===== src/rtl/uart_rx_engine_if.sv =====
// uart_rx_engine_if
//   Output bundle of the UART receive engine toward the RX stream FIFO.
//   master : driven by uart_rx_engine
//   slave  : consumed by the FIFO / any observer
// Signals:
//   rx_data_valid  one-cycle pulse per completed frame
//   rx_data        received byte, held until the next pulse
//   rx_data_error  parity or framing error for rx_data (used as tkeep downstream)
//   rx_break       level, high while a break condition persists
interface uart_rx_engine_if #(
  parameter int DATA_BITS = 8
);
  logic                 rx_data_valid;
  logic [DATA_BITS-1:0] rx_data;
  logic                 rx_data_error;
  logic                 rx_break;

  modport master (
    output rx_data_valid,
    output rx_data,
    output rx_data_error,
    output rx_break
  );

  modport slave (
    input rx_data_valid,
    input rx_data,
    input rx_data_error,
    input rx_break
  );
endinterface


===== src/rtl/uart_rx_engine.sv =====
// uart_rx_engine
//   Oversampling UART receiver: 2-flop input synchroniser, start-bit detection
//   on the clk_enable tick, mid-bit sampling of data / optional even parity /
//   stop, and one registered rx_data_valid pulse per frame (errored frames
//   included). No backpressure.
// Ports:
//   clk         system clock
//   reset       synchronous, active-high
//   clk_enable  oversample tick, OVERSAMPLE per bit period
//   parity_en   even parity after the data bits, latched at start acceptance
//   rx_uart     asynchronous serial line, idle high
//   rx_o        output bundle (uart_rx_engine_if.master)
// Build option:
//   UART_RX_MAJORITY_VOTE_EN  when defined, each bit decision is the 2-of-3
//   majority of the samples at ticks M-1, M, M+1 (decision taken at M+1);
//   otherwise a single sample at tick M. M = OVERSAMPLE/2-1.
//
// state     | meaning
// ----------+-------------------------------------------------------------
// WAIT_HIGH | after reset or break: wait for the line to return high
// IDLE      | line idle, looking for a falling edge (start bit)
// START     | validating the start bit at mid-bit
// DATA      | sampling DATA_BITS data bits, LSB first
// PARITY    | sampling the even-parity bit
// STOP      | sampling the stop bit, commit the frame at mid-stop
module uart_rx_engine #(
  parameter int DATA_BITS  = 8,
  parameter int OVERSAMPLE = 16
) (
  input  logic             clk,
  input  logic             reset,
  input  logic             clk_enable,
  input  logic             parity_en,
  input  logic             rx_uart,
  uart_rx_engine_if.master rx_o
);

  localparam int TW = $clog2(OVERSAMPLE);
  localparam int BW = (DATA_BITS > 1) ? $clog2(DATA_BITS) : 1;
  localparam int M  = OVERSAMPLE / 2 - 1;
`ifdef UART_RX_MAJORITY_VOTE_EN
  localparam int DEC = M + 1;
`else
  localparam int DEC = M;
`endif
  localparam logic [TW-1:0] TICK_DEC  = TW'(DEC);
  localparam logic [TW-1:0] TICK_LAST = TW'(OVERSAMPLE - 1);
  localparam logic [BW-1:0] BIT_LAST  = BW'(DATA_BITS - 1);

  typedef enum logic [2:0] {
    S_WAIT_HIGH,
    S_IDLE,
    S_START,
    S_DATA,
    S_PARITY,
    S_STOP
  } state_t;

  state_t               state_q, state_d;
  logic                 rx_meta_q, rxs_q;
  logic [TW-1:0]        tick_q, tick_d;
  logic [BW-1:0]        bit_q, bit_d;
  logic [DATA_BITS-1:0] shift_q, shift_d;
  logic                 par_en_q, par_en_d;
  logic                 perr_q, perr_d;
  logic                 ferr_q, ferr_d;
  logic                 valid_q, valid_d;
  logic [DATA_BITS-1:0] rx_data_q, rx_data_d;
  logic                 err_q, err_d;
  logic                 brk_q, brk_d;

  logic                 sample;
  logic                 at_dec;
  logic                 at_last;
  logic [DATA_BITS:0]   shift_in;

`ifdef UART_RX_MAJORITY_VOTE_EN
  // hist_q[0] holds rxs from the previous tick, hist_q[1] from two ticks ago,
  // so at the decision tick (M+1) they cover ticks M and M-1.
  logic [1:0] hist_q;

  always_ff @(posedge clk) begin
    if (reset) begin
      hist_q <= 2'b11;
    end else if (clk_enable) begin
      hist_q <= {hist_q[0], rxs_q};
    end
  end

  assign sample = (hist_q[1] & hist_q[0]) | (hist_q[1] & rxs_q) | (hist_q[0] & rxs_q);
`else
  assign sample = rxs_q;
`endif

  assign at_dec   = (tick_q == TICK_DEC);
  assign at_last  = (tick_q == TICK_LAST);
  // New sample enters at the MSB; after DATA_BITS shifts the first bit is the LSB.
  assign shift_in = {sample, shift_q};

  always_comb begin
    state_d   = state_q;
    tick_d    = tick_q;
    bit_d     = bit_q;
    shift_d   = shift_q;
    par_en_d  = par_en_q;
    perr_d    = perr_q;
    ferr_d    = ferr_q;
    valid_d   = 1'b0;
    rx_data_d = rx_data_q;
    err_d     = err_q;
    brk_d     = brk_q;

    if (clk_enable) begin
      tick_d = at_last ? '0 : tick_q + 1'b1;

      unique case (state_q)
        S_WAIT_HIGH: begin
          if (rxs_q) begin
            brk_d   = 1'b0;
            state_d = S_IDLE;
          end
        end

        S_IDLE: begin
          if (!rxs_q) begin
            tick_d   = '0;
            par_en_d = parity_en;
            perr_d   = 1'b0;
            ferr_d   = 1'b0;
            state_d  = S_START;
          end
        end

        S_START: begin
          if (at_dec && sample) begin
            state_d = S_IDLE;
          end else if (at_last) begin
            bit_d   = '0;
            state_d = S_DATA;
          end
        end

        S_DATA: begin
          if (at_dec) begin
            shift_d = shift_in[DATA_BITS:1];
          end
          if (at_last) begin
            if (bit_q == BIT_LAST) begin
              state_d = par_en_q ? S_PARITY : S_STOP;
            end else begin
              bit_d = bit_q + 1'b1;
            end
          end
        end

        S_PARITY: begin
          if (at_dec) begin
            perr_d = (^shift_q) ^ sample;
          end
          if (at_last) begin
            state_d = S_STOP;
          end
        end

        S_STOP: begin
          if (at_dec) begin
            ferr_d    = ~sample;
            valid_d   = 1'b1;
            rx_data_d = shift_q;
            err_d     = perr_q | ferr_d;
            // A low stop bit with all-zero data means the line is held low.
            if (ferr_d && (shift_q == '0)) begin
              brk_d   = 1'b1;
              state_d = S_WAIT_HIGH;
            end else begin
              // Leave at mid-stop so the next start edge is caught early.
              state_d = S_IDLE;
            end
          end
        end

        default: state_d = S_WAIT_HIGH;
      endcase
    end
  end

  always_ff @(posedge clk) begin
    if (reset) begin
      rx_meta_q <= 1'b1;
      rxs_q     <= 1'b1;
      state_q   <= S_WAIT_HIGH;
      tick_q    <= '0;
      bit_q     <= '0;
      shift_q   <= '0;
      par_en_q  <= 1'b0;
      perr_q    <= 1'b0;
      ferr_q    <= 1'b0;
      valid_q   <= 1'b0;
      rx_data_q <= '0;
      err_q     <= 1'b0;
      brk_q     <= 1'b0;
    end else begin
      rx_meta_q <= rx_uart;
      rxs_q     <= rx_meta_q;
      state_q   <= state_d;
      tick_q    <= tick_d;
      bit_q     <= bit_d;
      shift_q   <= shift_d;
      par_en_q  <= par_en_d;
      perr_q    <= perr_d;
      ferr_q    <= ferr_d;
      valid_q   <= valid_d;
      rx_data_q <= rx_data_d;
      err_q     <= err_d;
      brk_q     <= brk_d;
    end
  end

  assign rx_o.rx_data_valid = valid_q;
  assign rx_o.rx_data       = rx_data_q;
  assign rx_o.rx_data_error = err_q;
  assign rx_o.rx_break      = brk_q;

endmodule


===== src/flat_wrapper.sv =====
// flat-port wrapper written by rule: the top's interface ports become plain ports
module uart_rx_engine_flat 
#(
  parameter int DATA_BITS  = 8,
  parameter int OVERSAMPLE = 16
)
  (clk, reset, clk_enable, parity_en, rx_uart, rx_o_rx_data_valid, rx_o_rx_data, rx_o_rx_data_error, rx_o_rx_break);
  uart_rx_engine_if #(.DATA_BITS(DATA_BITS)) rx_o_i ();
  input  logic clk;
  input  logic reset;
  input  logic clk_enable;
  input  logic parity_en;
  input  logic rx_uart;
  output wire logic [$bits(rx_o_i.rx_data_valid)-1:0] rx_o_rx_data_valid;
  output wire logic [$bits(rx_o_i.rx_data)-1:0] rx_o_rx_data;
  output wire logic [$bits(rx_o_i.rx_data_error)-1:0] rx_o_rx_data_error;
  output wire logic [$bits(rx_o_i.rx_break)-1:0] rx_o_rx_break;
  assign rx_o_rx_data_valid = rx_o_i.rx_data_valid;
  assign rx_o_rx_data = rx_o_i.rx_data;
  assign rx_o_rx_data_error = rx_o_i.rx_data_error;
  assign rx_o_rx_break = rx_o_i.rx_break;
  uart_rx_engine #(.DATA_BITS(DATA_BITS), .OVERSAMPLE(OVERSAMPLE)) u_core (.clk(clk), .reset(reset), .clk_enable(clk_enable), .parity_en(parity_en), .rx_uart(rx_uart), .rx_o(rx_o_i));
endmodule

===== config.mk =====
export PLATFORM = asap7
export DESIGN_NAME = uart_rx_engine_flat
export DESIGN_NICKNAME = d
export VERILOG_FILES = /design/src/rtl/uart_rx_engine_if.sv /design/src/rtl/uart_rx_engine.sv /design/src/flat_wrapper.sv
export SDC_FILE = /design/constraint.sdc
export NUM_CORES = 1
export LEC_CHECK = 0
export BUFFER_PORTS_ARGS = -buffer_cell BUFx3_ASAP7_75t_R
export CORE_ASPECT_RATIO = 2
export CORE_MARGIN = 1
export CORE_UTILIZATION = 60
export CORNER = TC
export DETAILED_ROUTE_END_ITERATION = 10
export PLACE_DENSITY = 0.87
export SLEW_MARGIN = 20
export SYNTH_ARGS = -nofsm -noshare
export SYNTH_HDL_FRONTEND = slang
export SYNTH_SLANG_ARGS = --single-unit

===== constraint.sdc =====
# times in ps, capacitances in fF
create_clock -name clk -period 468 [get_ports clk]
set_input_delay 93.6 -clock clk [delete_from_list [all_inputs] [get_ports clk]]
set_output_delay 93.6 -clock clk [all_outputs]
set_load 0.5 [all_outputs]

==> results.md, run 1 <==
| Result | Value |
| --- | --- |
| Post-synth top area cell | DFFHQNx1_ASAP7_75t_R |
| Max-Cap Viols | 0 |
| Die H | 11.2 um |
| Max incr delay on CP | 99 ps |
| Maximum clock path buffer count | 2 |
| Element type at the critical path start | register |
| Global router's overall resource usage | 7.68% |
| P_leak | 26.0 nW |
| Final setup violation count | 0 |
| Core area | 40.4 um^2 |
| Layout Area Growth over Synthesis | 10.4% |
| Clock tree from TritonCTS | built |
| Syn avg cell area | 0.132 um^2 |
| Number of distinct library cell variants in the gate-level netlist after synthesis | 32 |
| Residual DRC | 0 |
| Data required time of the critical path | 508 ps |
| Setup TNS Final | 0 ps |
| Cell-by-cell listing of the critical path | NOR2x1 > AND4x1 > OA21x2 > OA21x2 |
| Shortest period the worst path allows | 311 ps |
| Unrepaired setup endpoints after global routing | no |
| Critical path fanouts, max | 19 |
| Hold Crit Class | register to register |
| Num Clock Sinks | 33 |
| Net count after synthesis | 198 |
| Global route total overflow | 0 |
| Number of ports placed on the die boundary | 16 |
| Die Wd | 6.60 um |
| Placer's final routability congestion estimate | 0.542 |
| Top-area cell type share of the netlist area | 37.9% |
| Leading cell type in the layout, fill and taps excluded | DFFHQNx1_ASAP7_75t_R |
| Number of buffers created by CTS | 5 |
| Portion of total power attributed to the clock network | 25.2% |
| Normalized max-slew margin | 50.8% |
| Post-route clock skew | 4.18 ps |
| Maximum number of pins on one net before global-route repair | 26 |
| Pre-Repair DR Iteration Count | 4 |
| Switching portion of total power | 31.6% |
| Portion of the post-synthesis area used by sequential elements | 37.9% |
| Worst-case vdd ir drop | 0.00303 V |
| Via count normalized by instance count | 6.22 |
| Number of instances in the synthesized netlist | 193 |
| Number of global-route vias before repair | 1680 |
| Estimated wirelength of the detail-placed design | 330 um |
| Antenna-violating nets left | 0 |
| H-Tree Level Count | 2 |
| CTS clock-pin slew for the worst setup and hold paths | 31 ps |
| Most common cell type on the critical path | OA21x2_ASAP7_75t_R |
| CP Class | register to register |
| Post-cts hold buffer count | 0 |
| Total wire length after detailed routing | 431 um |
| Core Util, Final | 69.4% |
| Flip-flop and latch count after synthesis | 33 |
| Worst-margin pin slew | 157 ps |
| Status | completed |
| Power density over the cells | 6470 nW/um^2 |
| Share of post-route cells with drive strength above 1 | 37.4% |
| Number of vias after detailed routing | 1673 |
| Sequential cell fraction of total power | 53.9% |
| Count of standard-cell rows | 33 |
| Commonest cells after routing, fill and taps aside | DFFHQNx1_ASAP7_75t_R, NAND2x1_ASAP7_75t_R, INVx1_ASAP7_75t_R, OA211x2_ASAP7_75t_R, BUFx3_ASAP7_75t_R |
| Cell types with the largest area share after synthesis | DFFHQNx1_ASAP7_75t_R, OA211x2_ASAP7_75t_R, NAND2x1_ASAP7_75t_R |
| Buffer count from post-CTS setup fixing | 0 |
| Max-slew violation count | 0 |
| Crit. End Element | register |
| Total count of hold-check failures in the final report | 0 |
| Max stage delay cell, worst path | DFFHQNx1_ASAP7_75t_R |
| Post-Route Hold Slack | 47.5 ps |
| Number of warnings reported in the yosys synthesis log | 1 |
| Origin of the worst min-delay path | u_core.rx_meta_q |
| Number of diodes added for antenna fixing | 0 |
| Share of total power in combinational logic | 21.0% |
| Arrival time of the worst setup path | 351 ps |
| Routed WL per cell | 1.60 um |
| Die ar. | 73.9 um^2 |
| Starting Density | 62.9% |
| Post-CTS Resized | 0 |
| Clock Latency Late Sink | 52 ps |
| Internal Dissipation | 0.124 mW |
| Number of buffers added on ports | 15 |
| Origin of the worst setup path | u_core.state_q[2] |
| Tcrit/Tclk final | 66.4% |
| Worst R2R Start | u_core.state_q[2] |
| Sw power | 0.0574 mW |
| Number of nets at the end of the flow | 207 |
| Wire length of the first global-routing pass | 723 um |
| Netlist Area Pre-Place | 25.4 um^2 |
| Layout fillers | 213 |
| Detailed router's first-iteration violation count | 37 |
| Clock root buffer | BUFx2_ASAP7_75t_R |
| Max Clk Rate | 3220 MHz |
## final timing paths
path                                             endpoint  slack (ps)  cells past startpoint
worst max register to register  u_core.rx_o.rx_data_error         157                      4
worst min register to register               u_core.rxs_q          47                      1
worst min-delay path                         u_core.rxs_q          47                      1
worst max-delay path            u_core.rx_o.rx_data_error         157                      4
## metal layers
layer  part of all wire [%]  routed length (um)  GRT usage (%)  vias to the layer above
M7                        0                   0              0                        -
M3                       57                 245           17.7                       86
M1                        -                   -              -                      676
M6                        0                   0              0                        0
M5                      4.6                  20           2.80                        0
M4                      7.2                  31           2.27                       21
M2                       31                 134           14.0                      890
## critical path, delay by kind of cell (launching register included)
kind / cells / cell delay, ps
compound gates: 2 / 61
flops: 1 / 99
simple gates: 2 / 134
## Yosys cell counts (all sizes together)
cell and count:
XOR2 3, OR3 4, BUF 13, AND4 3
OR2 1, OA21 5, AND2 8, OAI22 1
OR5 3, OA211 23, AND5 4, AO221 1
NAND3 1, OR4 3, AND3 8, OAI21 1
AOI221 2, DFFHQN 33, INV 27, XNOR2 9
AO21 2, NOR3 2, NOR2 5, NAND2 26
AOI21 3, AO31 1, AOI22 1
## power groups by stage
| stage | logic (mW) | registers (mW) | clock network [mW] |
|---|---|---|---|
| 6_report | 0.0381 | 0.0978 | 0.0457 |
| 3_5_place_dp | 0.0375 | 0.101 | 0 |
| 3_3_place_gp | 0.0368 | 0.101 | 0 |
| 5_1_grt | 0.0396 | 0.0982 | 0.0484 |
| 2_1_floorplan | 0.0458 | 0.0939 | 0 |
| 4_1_cts | 0.0377 | 0.0975 | 0.0458 |
## cell families (layout without fill, tap and decap cells)
logic type / Yosys count / in the layout / share of synthesized area [%]
buffers and inverters: 40 / 50 / 9.58
flip-flops: 33 / 33 / 37.9
AO/OA/AOI/OAI: 40 / 40 / 19.3
XOR/XNOR: 12 / 12 / 7.57
AND/OR/NAND/NOR: 68 / 68 / 25.6
## flip-flops by register name, indices dropped and copies added, names as in the netlist
| register | cells |
|---|---|
| u_core.rx_o.rx_data | 8 |
| u_core.shift_q | 8 |
| u_core.tick_q | 4 |
| u_core.bit_q | 3 |
| u_core.state_q | 3 |
| u_core.par_en_q | 1 |
| u_core.perr_q | 1 |
| u_core.rx_meta_q | 1 |
| u_core.rx_o.rx_break | 1 |
| u_core.rx_o.rx_data_error | 1 |
| u_core.rx_o.rx_data_valid | 1 |
| u_core.rxs_q | 1 |
## per-stage QoR
stage / total power, mW / cell area (um^2) / cells / setup WS, ps
after floorplan: 0.140 / 25.4 / 193 / 180
after global placement: 0.138 / 27.4 / 261 / 142
after detailed placement: 0.139 / 27.4 / 261 / 137
after CTS: 0.181 / 28.1 / 269 / 160
after global routing: 0.186 / 28.1 / 269 / 148
final: 0.182 / 28.1 / 269 / 157
## final cells by class
cell class                 instances  area (um^2)  share of cell area (%)
multi-input combinational        120         13.4                    47.6
sequential                        33         9.62                    34.3
tap                               66         1.92                    6.86
timing repair buffer              15         1.31                    4.68
inverter                          27         1.21                    4.31
clock buffer                       7        0.554                    1.98
clock inverter                     1       0.0729                   0.260
(Power assumes the default switching activity.)
==> run 2: changes to the inputs <==
CORE_UTILIZATION = 59   (was 60)
PLACE_DENSITY = 0.86   (was 0.87)
clock period = 300 ps   (was 468 ps; I/O delays follow)
==> run 2 against run 1 <==
Sequential share of layout area shrank 0.77 points; routed wire length shrank 9.5%; cell area rose by 2.3%; critical path type unchanged; highest routed layer unchanged.
==> results.md, run 2 (synthesis gave the netlist of run 1 again) <==
| Result | Value |
| --- | --- |
| Routed WL per cell | 1.41 um |
| Arrival time of the worst setup path | 323 ps |
| Minimum setup slack after placement | 18.6 ps |
| Global route total overflow | 0 |
| Residual DRC | 0 |
| Worst Hold Endpoint | u_core.bit_q[1] |
| Sequential cell area | 9.62 um^2 |
| CP Class | register to register |
| Critical path fanouts, max | 8 |
| Multi-input logic area | 13.4 um^2 |
| Leading cell type in the layout, fill and taps excluded | DFFHQNx1_ASAP7_75t_R |
| Max-slew violation count | 0 |
| CTS clock-pin slew for the worst setup and hold paths | 31 ps |
| Post-CTS Resized | 0 |
| Core area | 42.1 um^2 |
| Number of global-route vias before repair | 1552 |
| Worst reg2reg setup slack | 26 ps |
| Clock tree from TritonCTS | built |
| Worst-margin pin slew | 159 ps |
| Wire length of the first global-routing pass | 661 um |
| Cells on Worst Hold Path | 2 |
| Worst R2R Start | u_core.state_q[0] |
| P_leak | 27.2 nW |
| H-Tree Level Count | 2 |
| Number of nets at the end of the flow | 213 |
| Depth of the most critical reg-to-reg path | 6 |
| Total count of hold-check failures in the final report | 0 |
| Normalized max-slew margin | 50.3% |
| Pre-Repair DR Iteration Count | 3 |
| Worst-case vdd ir drop | 0.00465 V |
| Power density over the cells | 10100 nW/um^2 |
| Number of vias after detailed routing | 1642 |
| Global router's overall resource usage | 7.03% |
| Post-cts hold buffer count | 0 |
| Max-Cap Viols | 0 |
| Number of buffers added on ports | 15 |
| Data required time of the critical path | 349 ps |
| Number of buffers created by CTS | 5 |
| Placer's final routability congestion estimate | 0.534 |
| Tcrit/Tclk final | 91.4% |
| Post-Route Hold Slack | 20.9 ps |
| Final setup violation count | 0 |
| Via count normalized by instance count | 5.93 |
| Status | completed |
| Detailed router's first-iteration violation count | 37 |
| Die ar. | 74.9 um^2 |
| Antenna-violating nets left | 0 |
| Origin of the worst min-delay path | reset |
| Number of cells after detailed placement | 269 |
| Core Util, Final | 68.1% |
| Capture instance of the worst register-to-register path | u_core.shift_q[3] |
| Shortest period the worst path allows | 274 ps |
| Estimated wirelength of the detail-placed design | 296 um |
| Number of diodes added for antenna fixing | 0 |
| Element type at the critical path start | register |
| Setup TNS Final | 0 ps |
| Die Wd | 6.64 um |
| Count of standard-cell rows | 34 |
| Num Clock Sinks | 33 |
| Clock Latency Late Sink | 52 ps |
| Layout Area Growth over Synthesis | 12.9% |
| Worst Slack Setup Final | 25.7 ps |
| Maximum number of pins on one net before global-route repair | 26 |
| Commonest cells after routing, fill and taps aside | DFFHQNx1_ASAP7_75t_R, NAND2x1_ASAP7_75t_R, INVx1_ASAP7_75t_R, OA211x2_ASAP7_75t_R, BUFx3_ASAP7_75t_R |
| Number of ports placed on the die boundary | 16 |
| Die H | 11.3 um |
| Crit. End Element | register |
| Buffer count from post-CTS setup fixing | 0 |
| Starting Density | 60.3% |
| Unrepaired setup endpoints after global routing | no |
| Share of post-route cells with drive strength above 1 | 39.2% |
| Post-layout instance count excluding filler cells | 277 |
| Max Clk Rate | 3650 MHz |
| Post-route clock skew | 4.85 ps |
| Total wire length after detailed routing | 390 um |
| Hold Crit Class | input pin to register |
| Layout fillers | 218 |
| Clock root buffer | BUFx2_ASAP7_75t_R |
| Maximum clock path buffer count | 2 |
==> run 2: cell types whose count changed in the layout (fill, tap and decap cells not counted) <==
cell	before	now
BUFx6f_ASAP7_75t_R	0	1
BUFx3_ASAP7_75t_R	15	20
==> run 2: layer usage <==
| metal | GRT usage (%) | up-vias | wire length [um] |
|---|---|---|---|
| M7 | 0 | - | 0 |
| M6 | 0 | 0 | 0 |
| M5 | 2.85 | 0 | 11 |
| M4 | 2.83 | 11 | 30 |
| M3 | 14.3 | 73 | 204 |
| M2 | 14.4 | 870 | 142 |
| M1 | - | 688 | - |
==> run 2: cell type report <==
class                      instances  area share [%]
tap                               68            6.91
multi-input combinational        120            46.5
clock buffer                       7            1.93
timing repair buffer              21            6.61
inverter                          27            4.22
sequential                        33            33.5
clock inverter                     1           0.254
==> run 2: where the power goes <==
part | switching (mW) | internal (mW)
sequential | 0.0121 | 0.137
clock | 0.0443 | 0.0276
combinational | 0.0340 | 0.0349
==> run 2: stage by stage <==
| stage | area [um^2] | power [mW] |
|---|---|---|
| floorplan | 25.4 | 0.218 |
| global placement | 28.1 | 0.223 |
| detailed placement | 28.1 | 0.224 |
| CTS | 28.7 | 0.290 |
| global route | 28.7 | 0.298 |
| finish | 28.7 | 0.290 |
==> run 2: worst max path at each step <==
stage / startpoint / to / slack [ps] / cells after the start
after floorplan: u_core.bit_q[0] / u_core.state_q[0] / 42 / 6
after global placement: clk_enable / u_core.shift_q[4] / 22 / 6
after detailed placement: clk_enable / u_core.shift_q[4] / 19 / 6
after CTS: u_core.state_q[0] / u_core.shift_q[1] / 26 / 6
after global routing: u_core.state_q[1] / u_core.shift_q[6] / 17 / 4
final: u_core.state_q[0] / u_core.shift_q[3] / 26 / 6
==> run 2: worst max-delay path: stages, from the launching register on <==
cell and delay (ps):
DFFHQNx1_ASAP7_75t_R 86, INVx2_ASAP7_75t_R 20, BUFx3_ASAP7_75t_R 28, AND3x1_ASAP7_75t_R 37, AND3x1_ASAP7_75t_R 50, NAND2x1_ASAP7_75t_R 13
OA211x2_ASAP7_75t_R 36
